$ cat src/rtl/shake_ctrl_if.sv
// ---------------------------------------------------------------------------
// shake_ctrl_if
// Bundles every handshake and status signal between the SHAKE sequencing
// controller and its surroundings (host, padder, Keccak core, consumer).
//
// master : the controller side (drives pulses, out_valid/out_idx, status)
// slave  : the environment side (drives start/sq_blocks, pad_*, perm_done,
//          out_ready)
//
// Signals
//   start, sq_blocks          host request and squeeze block count
//   pad_start, pad_next_block pulses to the padder
//   pad_done, pad_last        padder block-complete and final-block flags
//   state_clear, absorb_en    pulses to the Keccak state register
//   perm_start, perm_done     permutation launch / completion
//   out_valid, out_ready      squeeze-block handshake
//   out_idx                   index of the offered squeeze block
//   busy, done, debug_state   status
// ---------------------------------------------------------------------------
interface shake_ctrl_if #(
    parameter int MAX_SQ_BITS = 8
);
    logic                   start;
    logic [MAX_SQ_BITS-1:0] sq_blocks;
    logic                   pad_start;
    logic                   pad_next_block;
    logic                   pad_done;
    logic                   pad_last;
    logic                   state_clear;
    logic                   absorb_en;
    logic                   perm_start;
    logic                   perm_done;
    logic                   out_valid;
    logic                   out_ready;
    logic [MAX_SQ_BITS-1:0] out_idx;
    logic                   busy;
    logic                   done;
    logic [2:0]             debug_state;

    modport master (
        input  start, sq_blocks, pad_done, pad_last, perm_done, out_ready,
        output pad_start, pad_next_block, state_clear, absorb_en, perm_start,
               out_valid, out_idx, busy, done, debug_state
    );

    modport slave (
        output start, sq_blocks, pad_done, pad_last, perm_done, out_ready,
        input  pad_start, pad_next_block, state_clear, absorb_en, perm_start,
               out_valid, out_idx, busy, done, debug_state
    );
endinterface

$ cat src/rtl/shake_ctrl.sv
// ---------------------------------------------------------------------------
// shake_ctrl
// Sequencing controller for a SHAKE-style sponge: clears the Keccak state,
// absorbs padded message blocks one permutation at a time until the padder
// flags the final block, then squeezes a host-requested number of 1088-bit
// output blocks with a valid/ready handshake.
//
// Ports
//   clk    rising-edge clock
//   reset  synchronous active-high reset (priority over all inputs)
//   bus    shake_ctrl_if.master carrying all handshake/status signals
//
// All pulse outputs (pad_start, pad_next_block, state_clear, absorb_en,
// perm_start, done) come straight from flops, so each is high for exactly
// the cycle after the decision that produced it.
// ---------------------------------------------------------------------------
module shake_ctrl #(
    parameter int MAX_SQ_BITS = 8
) (
    input  logic          clk,
    input  logic          reset,
    shake_ctrl_if.master  bus
);

    typedef enum logic [2:0] {
        IDLE     = 3'd0,
        PAD_WAIT = 3'd1,
        ABSORB   = 3'd2,
        PERM     = 3'd3,
        SQ_OUT   = 3'd4,
        SQ_PERM  = 3'd5,
        FINISH   = 3'd6
    } state_t;

    localparam logic [MAX_SQ_BITS-1:0] CNT_ONE = MAX_SQ_BITS'(1);

    state_t                 r_state;
    state_t                 w_state_next;
    logic [MAX_SQ_BITS-1:0] r_count;
    logic [MAX_SQ_BITS-1:0] w_count_next;
    logic [MAX_SQ_BITS-1:0] r_out_idx;
    logic [MAX_SQ_BITS-1:0] w_out_idx_next;
    logic [MAX_SQ_BITS-1:0] w_idx_inc;
    logic                   r_last;
    logic                   w_last_next;

    logic r_pad_start,      w_pad_start_next;
    logic r_pad_next_block, w_pad_next_block_next;
    logic r_state_clear,    w_state_clear_next;
    logic r_absorb_en,      w_absorb_en_next;
    logic r_perm_start,     w_perm_start_next;
    logic r_done,           w_done_next;

    // Same width as the counter: with count <= 2^N-1 the increment reaches
    // the count before it could ever wrap.
    assign w_idx_inc = r_out_idx + CNT_ONE;

    // -----------------------------------------------------------------------
    // State and datapath registers
    // -----------------------------------------------------------------------
    always_ff @(posedge clk) begin
        if (reset) begin
            r_state          <= IDLE;
            r_count          <= '0;
            r_out_idx        <= '0;
            r_last           <= 1'b0;
            r_pad_start      <= 1'b0;
            r_pad_next_block <= 1'b0;
            r_state_clear    <= 1'b0;
            r_absorb_en      <= 1'b0;
            r_perm_start     <= 1'b0;
            r_done           <= 1'b0;
        end else begin
            r_state          <= w_state_next;
            r_count          <= w_count_next;
            r_out_idx        <= w_out_idx_next;
            r_last           <= w_last_next;
            r_pad_start      <= w_pad_start_next;
            r_pad_next_block <= w_pad_next_block_next;
            r_state_clear    <= w_state_clear_next;
            r_absorb_en      <= w_absorb_en_next;
            r_perm_start     <= w_perm_start_next;
            r_done           <= w_done_next;
        end
    end

    // -----------------------------------------------------------------------
    // Next-state and pulse-request logic. Each input is only looked at in
    // the state that expects it, which is what makes stray pad_done,
    // perm_done, start and out_ready harmless everywhere else.
    // -----------------------------------------------------------------------
    always_comb begin
        w_state_next          = r_state;
        w_count_next          = r_count;
        w_out_idx_next        = r_out_idx;
        w_last_next           = r_last;
        w_pad_start_next      = 1'b0;
        w_pad_next_block_next = 1'b0;
        w_state_clear_next    = 1'b0;
        w_absorb_en_next      = 1'b0;
        w_perm_start_next     = 1'b0;
        w_done_next           = 1'b0;

        case (r_state)
            IDLE: begin
                if (bus.start) begin
                    // A zero request still produces one block.
                    w_count_next       = (bus.sq_blocks == '0) ? CNT_ONE
                                                               : bus.sq_blocks;
                    w_out_idx_next     = '0;
                    w_last_next        = 1'b0;
                    w_state_clear_next = 1'b1;
                    w_pad_start_next   = 1'b1;
                    w_state_next       = PAD_WAIT;
                end
            end

            PAD_WAIT: begin
                if (bus.pad_done) begin
                    w_last_next      = bus.pad_last;
                    w_absorb_en_next = 1'b1;
                    w_state_next     = ABSORB;
                end
            end

            ABSORB: begin
                w_perm_start_next = 1'b1;
                w_state_next      = PERM;
            end

            PERM: begin
                if (bus.perm_done) begin
                    if (r_last) begin
                        w_state_next = SQ_OUT;
                    end else begin
                        w_pad_next_block_next = 1'b1;
                        w_state_next          = PAD_WAIT;
                    end
                end
            end

            SQ_OUT: begin
                // out_valid is implied by the state, so out_ready alone is
                // the acceptance condition here.
                if (bus.out_ready) begin
                    if (w_idx_inc == r_count) begin
                        w_done_next  = 1'b1;
                        w_state_next = FINISH;
                    end else begin
                        w_out_idx_next    = w_idx_inc;
                        w_perm_start_next = 1'b1;
                        w_state_next      = SQ_PERM;
                    end
                end
            end

            SQ_PERM: begin
                if (bus.perm_done) begin
                    w_state_next = SQ_OUT;
                end
            end

            FINISH: begin
                // done is already high this cycle from the registered pulse.
                w_state_next = IDLE;
            end

            default: begin
                // Encoding 7 is unreachable; recover quietly.
                w_state_next = IDLE;
            end
        endcase
    end

    // -----------------------------------------------------------------------
    // Outputs
    // -----------------------------------------------------------------------
    assign bus.pad_start      = r_pad_start;
    assign bus.pad_next_block = r_pad_next_block;
    assign bus.state_clear    = r_state_clear;
    assign bus.absorb_en      = r_absorb_en;
    assign bus.perm_start     = r_perm_start;
    assign bus.done           = r_done;
    assign bus.out_valid      = (r_state == SQ_OUT);
    assign bus.out_idx        = r_out_idx;
    assign bus.busy           = (r_state != IDLE);
    assign bus.debug_state    = r_state;

endmodule

$ cat src/flat_wrapper.sv
// flat-port wrapper written by rule: the top's interface ports become plain ports
module shake_ctrl_flat 
#(
    parameter int MAX_SQ_BITS = 8
)
  (clk, reset, bus_start, bus_sq_blocks, bus_pad_done, bus_pad_last, bus_perm_done, bus_out_ready, bus_pad_start, bus_pad_next_block, bus_state_clear, bus_absorb_en, bus_perm_start, bus_out_valid, bus_out_idx, bus_busy, bus_done, bus_debug_state);
  shake_ctrl_if #(.MAX_SQ_BITS(MAX_SQ_BITS)) bus_i ();
  input  logic clk;
  input  logic reset;
  input wire logic [$bits(bus_i.start)-1:0] bus_start;
  input wire logic [$bits(bus_i.sq_blocks)-1:0] bus_sq_blocks;
  input wire logic [$bits(bus_i.pad_done)-1:0] bus_pad_done;
  input wire logic [$bits(bus_i.pad_last)-1:0] bus_pad_last;
  input wire logic [$bits(bus_i.perm_done)-1:0] bus_perm_done;
  input wire logic [$bits(bus_i.out_ready)-1:0] bus_out_ready;
  output wire logic [$bits(bus_i.pad_start)-1:0] bus_pad_start;
  output wire logic [$bits(bus_i.pad_next_block)-1:0] bus_pad_next_block;
  output wire logic [$bits(bus_i.state_clear)-1:0] bus_state_clear;
  output wire logic [$bits(bus_i.absorb_en)-1:0] bus_absorb_en;
  output wire logic [$bits(bus_i.perm_start)-1:0] bus_perm_start;
  output wire logic [$bits(bus_i.out_valid)-1:0] bus_out_valid;
  output wire logic [$bits(bus_i.out_idx)-1:0] bus_out_idx;
  output wire logic [$bits(bus_i.busy)-1:0] bus_busy;
  output wire logic [$bits(bus_i.done)-1:0] bus_done;
  output wire logic [$bits(bus_i.debug_state)-1:0] bus_debug_state;
  assign bus_i.start = bus_start;
  assign bus_i.sq_blocks = bus_sq_blocks;
  assign bus_i.pad_done = bus_pad_done;
  assign bus_i.pad_last = bus_pad_last;
  assign bus_i.perm_done = bus_perm_done;
  assign bus_i.out_ready = bus_out_ready;
  assign bus_pad_start = bus_i.pad_start;
  assign bus_pad_next_block = bus_i.pad_next_block;
  assign bus_state_clear = bus_i.state_clear;
  assign bus_absorb_en = bus_i.absorb_en;
  assign bus_perm_start = bus_i.perm_start;
  assign bus_out_valid = bus_i.out_valid;
  assign bus_out_idx = bus_i.out_idx;
  assign bus_busy = bus_i.busy;
  assign bus_done = bus_i.done;
  assign bus_debug_state = bus_i.debug_state;
  shake_ctrl #(.MAX_SQ_BITS(MAX_SQ_BITS)) u_core (.clk(clk), .reset(reset), .bus(bus_i));
endmodule
$ cat config.mk
export PLATFORM = asap7
export DESIGN_NAME = shake_ctrl_flat
export DESIGN_NICKNAME = d
export VERILOG_FILES = /design/src/rtl/shake_ctrl_if.sv /design/src/rtl/shake_ctrl.sv /design/src/flat_wrapper.sv
export SDC_FILE = /design/constraint.sdc
export NUM_CORES = 1
export LEC_CHECK = 0
export BUFFER_PORTS_ARGS = -buffer_cell BUFx2_ASAP7_75t_R
export CAP_MARGIN = 20
export CORE_ASPECT_RATIO = 0.7
export CORE_MARGIN = 1
export CORE_UTILIZATION = 60
export CORNER = WC
export DETAILED_ROUTE_END_ITERATION = 7
export PLACE_DENSITY = 0.87
export SYNTH_ARGS = -nofsm -noshare
export SYNTH_HDL_FRONTEND = slang
export SYNTH_SLANG_ARGS = --single-unit
$ cat constraint.sdc
# times in ps, capacitances in fF
create_clock -name clk -period 1000 [get_ports clk]
set_clock_uncertainty 20 [all_clocks]
set_input_delay 200 -clock clk [delete_from_list [all_inputs] [get_ports clk]]
set_output_delay 200 -clock clk [all_outputs]
set_load 2 [all_outputs]
$ cat asap7_excerpts/config.mk
# From asap7/config.mk (excerpt)
# The design's config.mk overrides what is set with ?=.
export DONT_USE_CELLS          = *x1p*_ASAP7* *xp*_ASAP7*
export DONT_USE_CELLS          += SDF* ICG*
export PLACE_DENSITY ?= 0.60
export MIN_ROUTING_LAYER       ?= M2
export MIN_CLK_ROUTING_LAYER   ?= M4
export MAX_ROUTING_LAYER       ?= M7
$ cat asap7_excerpts/tech.lef
# From asap7/lef/asap7_tech_1x_201209.lef (excerpt)
LAYER M2
  TYPE ROUTING ;
  DIRECTION HORIZONTAL ;
  WIDTH 0.018 ;
  PITCH 0.045 0.036 ;
END M2
LAYER M3
  TYPE ROUTING ;
  DIRECTION VERTICAL ;
  PITCH 0.036 ;
  WIDTH 0.018 ;
END M3
LAYER M4
  TYPE ROUTING ;
  DIRECTION HORIZONTAL ;
  PITCH 0.048 ;
  WIDTH 0.024 ;
END M4
LAYER M5
  TYPE ROUTING ;
  DIRECTION VERTICAL ;
  PITCH 0.048 ;
  WIDTH 0.024 ;
END M5
LAYER M6
  TYPE ROUTING ;
  DIRECTION HORIZONTAL ;
  PITCH 0.064 ;
  WIDTH 0.032 ;
END M6
LAYER M7
  TYPE ROUTING ;
  DIRECTION VERTICAL ;
  PITCH 0.064 ;
  WIDTH 0.032 ;
  TYPE ROUTING ;
  DIRECTION VERTICAL ;
END M7
# From asap7/lef/asap7sc7p5t_28_R_1x_220121a.lef (excerpt)
SITE asap7sc7p5t
  CLASS CORE ;
  SIZE 0.054 BY 0.270 ;
END asap7sc7p5t
$ cat asap7_excerpts/setRC.tcl
# From asap7/setRC.tcl (excerpt)
# Resistance in kohm and capacitance in fF, per um of wire. Final timing uses extracted values instead.
set_layer_rc -layer M2 -resistance 4.62311E-02 -capacitance 1.84542E-01
set_layer_rc -layer M3 -resistance 3.63251E-02 -capacitance 1.53955E-01
set_layer_rc -layer M4 -resistance 2.03083E-02 -capacitance 1.89434E-01
set_layer_rc -layer M5 -resistance 1.93005E-02 -capacitance 1.71593E-01
set_layer_rc -layer M6 -resistance 1.18619E-02 -capacitance 1.76146E-01
set_layer_rc -layer M7 -resistance 1.25311E-02 -capacitance 1.47030E-01
set_wire_rc -signal -resistance 3.23151E-02 -capacitance 1.73323E-01
set_wire_rc -clock -resistance 5.13971E-02 -capacitance 1.44549E-01
$ cat asap7_excerpts/cells.lib
/* Parts of the Liberty data used for synthesis and timing (excerpt, values as in the source).
   Cells: for some kinds of gate, the type with the most instances after synthesis of run 1. It also
   covers part of the worst setup path after layout of run 1. Delay tables are given for some arcs
   of that path, cut to the rows and columns near its slews and loads. The other tables are samples,
   cut to their first index points. All files have the units and conditions of the first. Everything
   else is left out. */
/* asap7/lib/NLDM/asap7sc7p5t_INVBUF_RVT_SS_nldm_220122.lib.gz */
library (asap7sc7p5t_INVBUF_RVT_SS_nldm_211120) {
  delay_model : table_lookup;
  capacitive_load_unit (1,ff);
  leakage_power_unit : "1pW";
  time_unit : "1ps";
  voltage_unit : "1V";
  nom_temperature : 100;
  nom_voltage : 0.63;
  operating_conditions (PVT_0P63V_100C) {
    process : 1;
    temperature : 100;
    voltage : 0.63;
  }
  lu_table_template (delay_template_7x7_x1) {
    variable_1 : input_net_transition;
    variable_2 : total_output_net_capacitance;
  }
  cell (BUFx2_ASAP7_75t_R) {
    area : 0.0729;
    leakage_power () {
      value : 1885.9;
    }
    pin (Y) {
      direction : output;
      function : "A";
      timing () {
        related_pin : "A";
        timing_sense : positive_unate;
        timing_type : combinational;
        cell_fall (delay_template_7x7_x1) {
          index_1 ("40, 80, 160");
          index_2 ("1.44, 2.88");
          values ( \
            "39.9892, 44.6455", \
            "51.0861, 56.051", \
            "65.5947, 71.0918" \
          );
        }
      }
    }
    pin (A) {
      direction : input;
      capacitance : 0.5065;
    }
  }
  cell (INVx1_ASAP7_75t_R) {
    area : 0.04374;
    leakage_power () {
      value : 707.158;
    }
    pin (Y) {
      direction : output;
      function : "!A";
      timing () {
        related_pin : "A";
        timing_sense : negative_unate;
        timing_type : combinational;
        cell_fall (delay_template_7x7_x1) {
          index_1 ("40, 80, 160");
          index_2 ("1.44, 2.88, 5.76, 11.52");
          values ( \
            "23.5335, 31.9242, 45.8725, 73.6283", \
            "32.2549, 44.0278, 61.344, 89.3587", \
            "43.8698, 60.0924, 84.6722, 119.795" \
          );
        }
      }
    }
    pin (A) {
      direction : input;
      capacitance : 0.578766;
    }
  }
}
/* asap7/lib/NLDM/asap7sc7p5t_SEQ_RVT_SS_nldm_220123.lib */
library (asap7sc7p5t_SEQ_RVT_SS_nldm_220123) {
  lu_table_template (delay_template_7x7) {
    variable_1 : input_net_transition;
    variable_2 : total_output_net_capacitance;
  }
  power_lut_template (passive_power_template_7x1) {
    variable_1 : input_transition_time;
  }
  cell (DFFHQNx1_ASAP7_75t_R) {
    area : 0.2916;
    leakage_power () {
      value : 3148.24;
    }
    pin (QN) {
      direction : output;
      function : "IQN";
      timing () {
        related_pin : "CLK";
        timing_sense : non_unate;
        timing_type : rising_edge;
        cell_rise (delay_template_7x7) {
          index_1 ("40, 80");
          index_2 ("5.76, 11.52");
          values ( \
            "122.435, 160.434", \
            "132.8, 170.79" \
          );
        }
      }
    }
    pin (CLK) {
      direction : input;
      capacitance : 0.446638;
      internal_power () {
        when : "(!D * !QN)";
        fall_power (passive_power_template_7x1) {
          index_1 ("5, 10, 20");
          values ( \
            "0.451302, 0.449199, 0.445102" \
          );
        }
      }
    }
    pin (D) {
      direction : input;
      capacitance : 0.524726;
    }
    ff (IQN,IQNN) {
      clocked_on : "CLK";
      next_state : "!D";
    }
  }
}
/* asap7/lib/NLDM/asap7sc7p5t_SIMPLE_RVT_SS_nldm_211120.lib.gz */
library (asap7sc7p5t_SIMPLE_RVT_SS_nldm_211120) {
  lu_table_template (delay_template_7x7_x1) {
    variable_1 : input_net_transition;
    variable_2 : total_output_net_capacitance;
  }
  cell (NAND2x1_ASAP7_75t_R) {
    area : 0.08748;
    leakage_power () {
      value : 1019.9;
    }
    pin (Y) {
      direction : output;
      function : "(!A) + (!B)";
      timing () {
        related_pin : "A";
        timing_sense : negative_unate;
        timing_type : combinational;
        cell_rise (delay_template_7x7_x1) {
          index_1 ("40, 80, 160");
          index_2 ("1.44, 2.88, 5.76");
          values ( \
            "32.5429, 42.1174, 60.3528", \
            "44.0199, 56.3233, 75.6876", \
            "59.9014, 76.6312, 102.907" \
          );
        }
      }
    }
    pin (A) {
      direction : input;
      capacitance : 0.924899;
    }
    pin (B) {
      direction : input;
      capacitance : 0.924444;
    }
  }
  cell (OR3x1_ASAP7_75t_R) {
    area : 0.08748;
    leakage_power () {
      value : 1201.74;
    }
    pin (Y) {
      direction : output;
      function : "(A) + (B) + (C)";
    }
    pin (A) {
      direction : input;
      capacitance : 0.549179;
    }
    pin (B) {
      direction : input;
      capacitance : 0.510903;
    }
    pin (C) {
      direction : input;
      capacitance : 0.511424;
    }
  }
}
Use of the excerpt's cells after synthesis of run 1
{"cell_type": "INVx1", "count": 27, "total_area_um2": 1.181}
{"cell_type": "DFFHQNx1", "count": 25, "total_area_um2": 7.290}
{"cell_type": "BUFx2", "count": 21, "total_area_um2": 1.531}
{"cell_type": "NAND2x1", "count": 20, "total_area_um2": 1.750}
{"cell_type": "OR3x1", "count": 18, "total_area_um2": 1.575}
{"cell_type": "other types (28)", "count": 112, "total_area_um2": 12.655}
{"cell_type": "all cells", "count": 223, "total_area_um2": 25.982}

Slew, load and delay along the final worst setup path of run 1
Loads are pin plus wire capacitance. Wire resistance can move a delay away from a plain table lookup.
{"block": "layout_launch", "path_type": "register to output", "launch_clock_arrival_ps": 77.1}
{"cell_type": "DFFHQNx1", "arc": "CLK to QN", "edges": "rise to rise", "input_wire_delay_ps": 0.0, "in_slew_ps": 68.7, "load_cap_fF": 9.76, "cell_delay_ps": 155.9, "t_out_ps": 233.0}
{"cell_type": "INVx1", "arc": "A to Y", "edges": "rise to fall", "input_wire_delay_ps": 0.5, "in_slew_ps": 157.7, "load_cap_fF": 3.21, "cell_delay_ps": 62.4, "t_out_ps": 295.9}
{"cell_type": "NAND2x1", "arc": "A to Y", "edges": "fall to rise", "input_wire_delay_ps": 0.1, "in_slew_ps": 70.5, "load_cap_fF": 3.98, "cell_delay_ps": 60.0, "t_out_ps": 356.0}
{"cell_type": "INVx1", "arc": "A to Y", "edges": "rise to fall", "input_wire_delay_ps": 0.6, "in_slew_ps": 76.9, "load_cap_fF": 8.54, "cell_delay_ps": 73.1, "t_out_ps": 429.7}
{"cell_type": "BUFx2", "arc": "A to Y", "edges": "fall to fall", "input_wire_delay_ps": 1.2, "in_slew_ps": 100.3, "load_cap_fF": 2.20, "cell_delay_ps": 57.3, "t_out_ps": 488.3}
{"block": "layout_capture", "t_arrival_ps": 488.6, "required_ps": 780.0, "slack_ps": 291.4}

==> results of run 1 <==
[state kept, by name, summed over array words and instances, names as in the netlist]
signal                     cells
u_core.r_last                  1
u_core.r_count                 8
u_core.bus.perm_start          1
u_core.bus.absorb_en           1
u_core.bus.pad_start           1
u_core.bus.done                1
u_core.bus.pad_next_block      1
u_core.bus.debug_state         3
u_core.bus.out_idx             8
[report_power, final]
part | switching [mW] | internal, mW | total [mW]
Combinational | 0.00831 | 0.00667 | 0.0153
Sequential | 0.00156 | 0.0253 | 0.0269
Clock | 0.00731 | 0.00574 | 0.0131
Total | 0.0172 | 0.0377 | 0.0552
[worst max-delay path: stages (launching register included)]
cell	delay, ps
DFFHQNx1	156
INVx1	62
NAND2x1	60
INVx1	73
BUFx2	57
[stage by stage]
step           total power [mW]   util
3_5_place_dp             0.0430  0.658
2_1_floorplan            0.0415      -
3_3_place_gp             0.0429  0.658
6_report                 0.0552  0.668
4_1_cts                  0.0552  0.668
5_1_grt                  0.0568  0.668
[path summary, 6_finish.rpt]
kind | to | slack, ps | cells after the start
min reg2reg | u_core.bus.pad_next_block | 72 | 1
min | u_core.bus.pad_next_block | 72 | 1
max reg2reg | u_core.bus.debug_state[1] | 419 | 6
max | bus_out_valid | 291 | 4
[per-layer routing]
layer,part of all wire,up-vias
M7,0,-
M6,0,0
M5,0.020,0
M4,0.14,24
M3,0.46,145
M2,0.37,1072
M1,-,793
[cell type report]
type,instances,area [sq um],area share
Multi-Input combinational cell,148,15.8,0.559
Sequential cell,25,7.29,0.258
Timing Repair Buffer,33,2.41,0.0852
Inverter,27,1.18,0.0418
Tap cell,40,1.17,0.0413
Clock buffer,4,0.423,0.0150
[logic make-up after synthesis]
group / count (synthesis) / share of synthesized area
buffers and inverters: 50 / 0.112
AO/OA/AOI/OAI: 44 / 0.199
XOR/XNOR: 11 / 0.0690
AND/OR/NAND/NOR: 93 / 0.340
flip-flops: 25 / 0.281
[placed cells by master (no fill, tap or decap), types with 2 or more instances in the layout]
cell type and n:
NAND2x1 20, AOI211x1 3, DFFHQNx1 25, AOI21x1 7, OR4x1 6, AO21x1 10, XOR2x2 3, NOR2x1 12
OR3x1 18, OA211x2 12, OA21x2 5, OR2x2 3, INVx1 27, XNOR2x2 6, OR5x1 6, BUFx2 36
XNOR2x1 2, AND3x1 10, AND4x1 7, AND5x1 3, AND2x2 5
==> metrics.csv, run 1 <==
stage;metric;value;unit
drt;M4 wire len;71;um
sta;Final Max Slew Viols;0;
placement;Post-Place Cells;273;
drt;M3 Routed Length;226;um
pwr;leakage;352;nW
sta;hold_ws;72.3;ps
sta;Rel. slew slack;0.349;
pwr;Max IR drop VDD;0.875;mV
run;Max Cap Violations;0;
synthesis;Post-Syn Nets;238;
drt;First-pass DRT Iterations;4;
floorplan;I/O pin count;34;
floorplan;Die Span Y;7.51;um
grt;Total GRT Usage;0.0840;
sta;RSZ-0062 raised after global routing;no;
finish;Layout area overhead;8.70;%
sta;Final min period;709;ps
drt;vias per inst;7.34;
synthesis;Main synth FF type;DFFHQNx1;
grt;M4 usage;0.0406;
synthesis;sequential element share of the synthesized area;0.281;
clocking;CTS H-Tree Depth;1;
drt;routed len/inst;1.78;um
synthesis;largest cells by area after synthesis;DFFHQNx1 28%, NAND2x1 6.7%, OR3x1 6.1%;
synthesis;Commonest cells post-synth;27 x INVx1, 25 x DFFHQNx1, 21 x BUFx2;
floorplan;core area;42.3;sq um
clocking;postcts setup bufs;0;
drt;post-route ant nets;0;
synthesis;Post-Synthesis Cells;223;
placement;PortBufs;33;
setup_path;Crit Path Max Fanout;14;
synthesis;area leader, netlist;DFFHQNx1;
clocking;clk sinks;25;
setup_path;Crit. Startpoint;u_core.bus.debug_state[2];
drt;Total Wirelength;492;um
synthesis;synthesized flop and latch total;25;
setup_path;Worst setup SP type;flop;
sta;total negative slack;0;ps
sta;fin crit share;0.709;
finish;Final Cell Area;28.2;sq um
sta;final hold viol count;0;
placement;Place WS;395;ps
clocking;CTS resizes;0;
synthesis;Synth top area share;0.281;
min_path;HP Class;flop to flop;
drt;initial DRC count;83;
run_status;status;finished, final reports clean;
sta;fin worst setup slack;291;ps
drt;drt drc;0;
clocking;CTS root buf;BUFx2;
finish;Nets;253;
placement;Post-DP Area;27.8;sq um
clocking;worst skew pair latency;77;ps
min_path;min-delay src;u_core.r_last;
drt;M2 WL;183;um
grt;vias in the first global route;1895;
drt;vias;2034;
setup_path;Worst setup EP type;primary output;
clocking;CTS tree;built;
floorplan;Starting Density;0.614;
finish;ratio of cells with drive above 1 in the final layout;0.312;
clocking;CTS Buf Count;3;
floorplan;die area;74.0;sq um
finish;fin cells;277;
grt;M2 Usage GRT;0.191;
placement;detailed placement HPWL;377;um
grt;first-pass GRT wire length;823;um
sta;FMAX;1410;MHz
synthesis;top-count cell post-synth;INVx1;
synthesis;Synth cell types;33;
clocking;CTS Hold Bufs;0;
grt;M3 Use GR;0.162;
floorplan;Die X;9.87;um
clocking;CTS Buffer Depth;2;
grt;grt peak-use layer;M2;
finish;n_diodes;0;
floorplan;floorplan row count;20;
setup_path;Reg-to-Reg Start;u_core.bus.out_idx[0];
pwr;Cell Pwr Density;1950;nW/um^2
setup_path;CP required;780;ps
synthesis;Avg Inst Size Synth;0.117;sq um
sta;Slew @ Worst Pin;208;ps
synthesis;yosys warns;1;
finish;# fillers;242;
synthesis;ys async rst share;0;
setup_path;CP arrival;489;ps
clocking;clock transition at the registers of the reported paths;69;ps
placement;GPL Wtd Cong;0.517;
synthesis;synthesized area;26.0;sq um
grt;grt total ovfl;0;
setup_path;Worst Setup Path Type;flop to primary output;
sta;final setup fails;0;
grt;largest net degree at the start of global routing;19;
Note: power is estimated with default switching activity, not from simulation.
==> run 2, diff against run 1 <==
--- a/config.mk
+++ b/config.mk
@@ -9,10 +9,10 @@
 export CAP_MARGIN = 20
 export CORE_ASPECT_RATIO = 0.7
 export CORE_MARGIN = 1
-export CORE_UTILIZATION = 60
+export CORE_UTILIZATION = 51
 export CORNER = WC
 export DETAILED_ROUTE_END_ITERATION = 7
-export PLACE_DENSITY = 0.87
+export PLACE_DENSITY = 0.79
 export SYNTH_ARGS = -nofsm -noshare
 export SYNTH_HDL_FRONTEND = slang
 export SYNTH_SLANG_ARGS = --single-unit
==> constraint.sdc (replaced) <==
# times in ps, capacitances in fF
create_clock -name clk -period 575 [get_ports clk]
set_clock_uncertainty 20 [all_clocks]
set_input_delay 115 -clock clk [delete_from_list [all_inputs] [get_ports clk]]
set_output_delay 115 -clock clk [all_outputs]
set_load 2 [all_outputs]
==> run 2 against run 1 <==
Count of clock-buffer cells in the layout is the same. Utilization is 6.9 points lower. Non-clock buffer count rose by 8. Wire length up 3.9%. Critical path type unchanged. Largest cell class unchanged. Sequential power up 74%. Combinational power increased by 73%. Flip-flop and latch count unchanged. Final cell count grew 3.6%. Critical path depth is the same. First-iteration DRC count decreased by 37%.
==> metrics.csv, run 2 (synthesis results as in run 1) <==
stage;metric;value;unit;change
floorplan;die area;83.9;sq um;+13%
clocking;CTS Buf Count;3;;unchanged
clocking;clock transition at the registers of the reported paths;65;ps;-4 ps
placement;Post-DP Area;28.5;sq um;+2.4%
sta;FMAX;1830;MHz;
setup_path;Worst Setup Path Type;flop to primary output;;
run;Max Cap Violations;0;;unchanged
grt;vias in the first global route;1830;;-3.4%
sta;Slew @ Worst Pin;135;ps;-73.5 ps
finish;Layout Utilization;0.599;;-0.0692
finish;Nets;261;;+3.2%
grt;grt total ovfl;0;;unchanged
finish;fin cells;287;;+3.6%
drt;M3 Routed Length;218;um;-3.5%
grt;first-pass GRT wire length;843;um;+2.4%
floorplan;Die Span Y;7.97;um;+6.2%
finish;ratio of cells with drive above 1 in the final layout;0.339;;+0.0265
clocking;postcts setup bufs;0;;unchanged
drt;Total Wirelength;511;um;+3.9%
clocking;worst skew pair latency;74;ps;-3 ps
clocking;CTS Hold Bufs;0;;unchanged
grt;largest net degree at the start of global routing;19;;unchanged
grt;Total GRT Usage;0.0791;;-0.00494
finish;Final Cell Area;28.8;sq um;+1.9%
sta;Final min period;547;ps;
pwr;leakage;362;nW;+2.8%
floorplan;floorplan row count;21;;+5.0%
placement;Place WS;57.3;ps;-338 ps
floorplan;Starting Density;0.541;;-0.0740
drt;M4 wire len;66;um;-7.0%
sta;final hold viol count;0;;unchanged
min_path;HP Class;input pin to flop;;
setup_path;Crit Path Max Fanout;14;;unchanged
drt;initial DRC count;52;;-37%
finish;most frequent cells in the layout;44 x BUFx2, 26 x INVx1, 25 x DFFHQNx1;;
placement;detailed placement HPWL;399;um;+6.1%
drt;routed len/inst;1.78;um;+0.24%
floorplan;I/O pin count;34;;unchanged
setup_path;CP required;440;ps;-340 ps
floorplan;core area;48.1;sq um;+14%
clocking;CTS Buffer Depth;2;;unchanged
sta;Final Max Slew Viols;0;;unchanged
clocking;CTS H-Tree Depth;1;;unchanged
run_status;status;finished, final reports clean;;
sta;total negative slack;0;ps;unchanged
drt;post-route ant nets;0;;unchanged
sta;Rel. slew slack;0.579;;+0.230
finish;most common cell after layout, fill and taps aside;BUFx2;;
drt;First-pass DRT Iterations;4;;unchanged
drt;drt drc;0;;unchanged
setup_path;Worst setup SP type;flop;;
drt;vias per inst;7.03;;-4.3%
sta;fin crit share;0.951;;
pwr;Cell Pwr Density;3150;nW/um^2;+61%
clocking;CTS root buf;BUFx2;;
clocking;clk sinks;25;;unchanged
finish;Layout area overhead;10.8;%;
sta;hold_ws;39.4;ps;-32.9 ps
setup_path;Worst setup EP type;primary output;;
sta;final setup fails;0;;unchanged
sta;fin worst setup slack;28.1;ps;-263 ps
floorplan;Die X;10.5;um;+6.7%
setup_path;CP arrival;412;ps;-77 ps
drt;vias;2017;;-0.84%
placement;PortBufs;33;;unchanged
clocking;CTS tree;built;;
pwr;Total Power;0.0907;mW;+64%
finish;n_diodes;0;;unchanged
placement;Post-Place Cells;283;;+3.7%
sta;RSZ-0062 raised after global routing;no;;
placement;GPL Wtd Cong;0.572;;+11%
drt;M2 WL;208;um;+14%
pwr;Max IR drop VDD;1.12;mV;+29%
## run 2: changes by cell type in the layout (fill, tap and decap cells not counted)
cell    previous run  this run
BUFx2             36        44
BUFx10             1         0
BUFx3              0         1
INVx2              0         1
INVx1             27        26
## run 2: layout make-up
class,count,area [sq um]
inverter,27,1.20
timing repair buffer,41,3.00
multi-input combinational,148,15.8
sequential,25,7.29
clock buffer,4,0.292
tap,42,1.22
fill,285,19.3
## run 2: report_power, final
part / switching [mW] / internal [mW]
logic: 0.0144 / 0.0119
registers: 0.00282 / 0.0439
clock network: 0.0119 / 0.00554
## run 2: final timing paths
kind | cells past startpoint | start | slack [ps] | to
setup / recovery | 4 | u_core.bus.debug_state[0] | 28 | bus_out_valid
setup reg to reg | 6 | u_core.bus.out_idx[4] | 49 | u_core.bus.out_idx[5]
hold / removal | 2 | bus_perm_done | 39 | u_core.bus.pad_next_block
hold reg to reg | 1 | u_core.r_last | 75 | u_core.bus.pad_next_block
## run 2: critical path, cell delays in order (launching register included)
cell,delay [ps]
DFFHQNx1,126
AND2x2,60
NAND2x1,46
INVx2,53
BUFx2,49
## run 2: routing by layer
layer,part of all wire,global-route usage,up-vias
M7,0,0,-
M6,0,0,0
M5,0.033,0.0189,0
M4,0.13,0.0294,20
M3,0.43,0.141,155
M2,0.41,0.196,1033
M1,-,-,809
## run 2: repair_timing
item | CTS | global route
gates resized for setup | 0 | 1
endpoints found under the setup margin | 0 | 1
hold endpoints to repair | 0 | 0
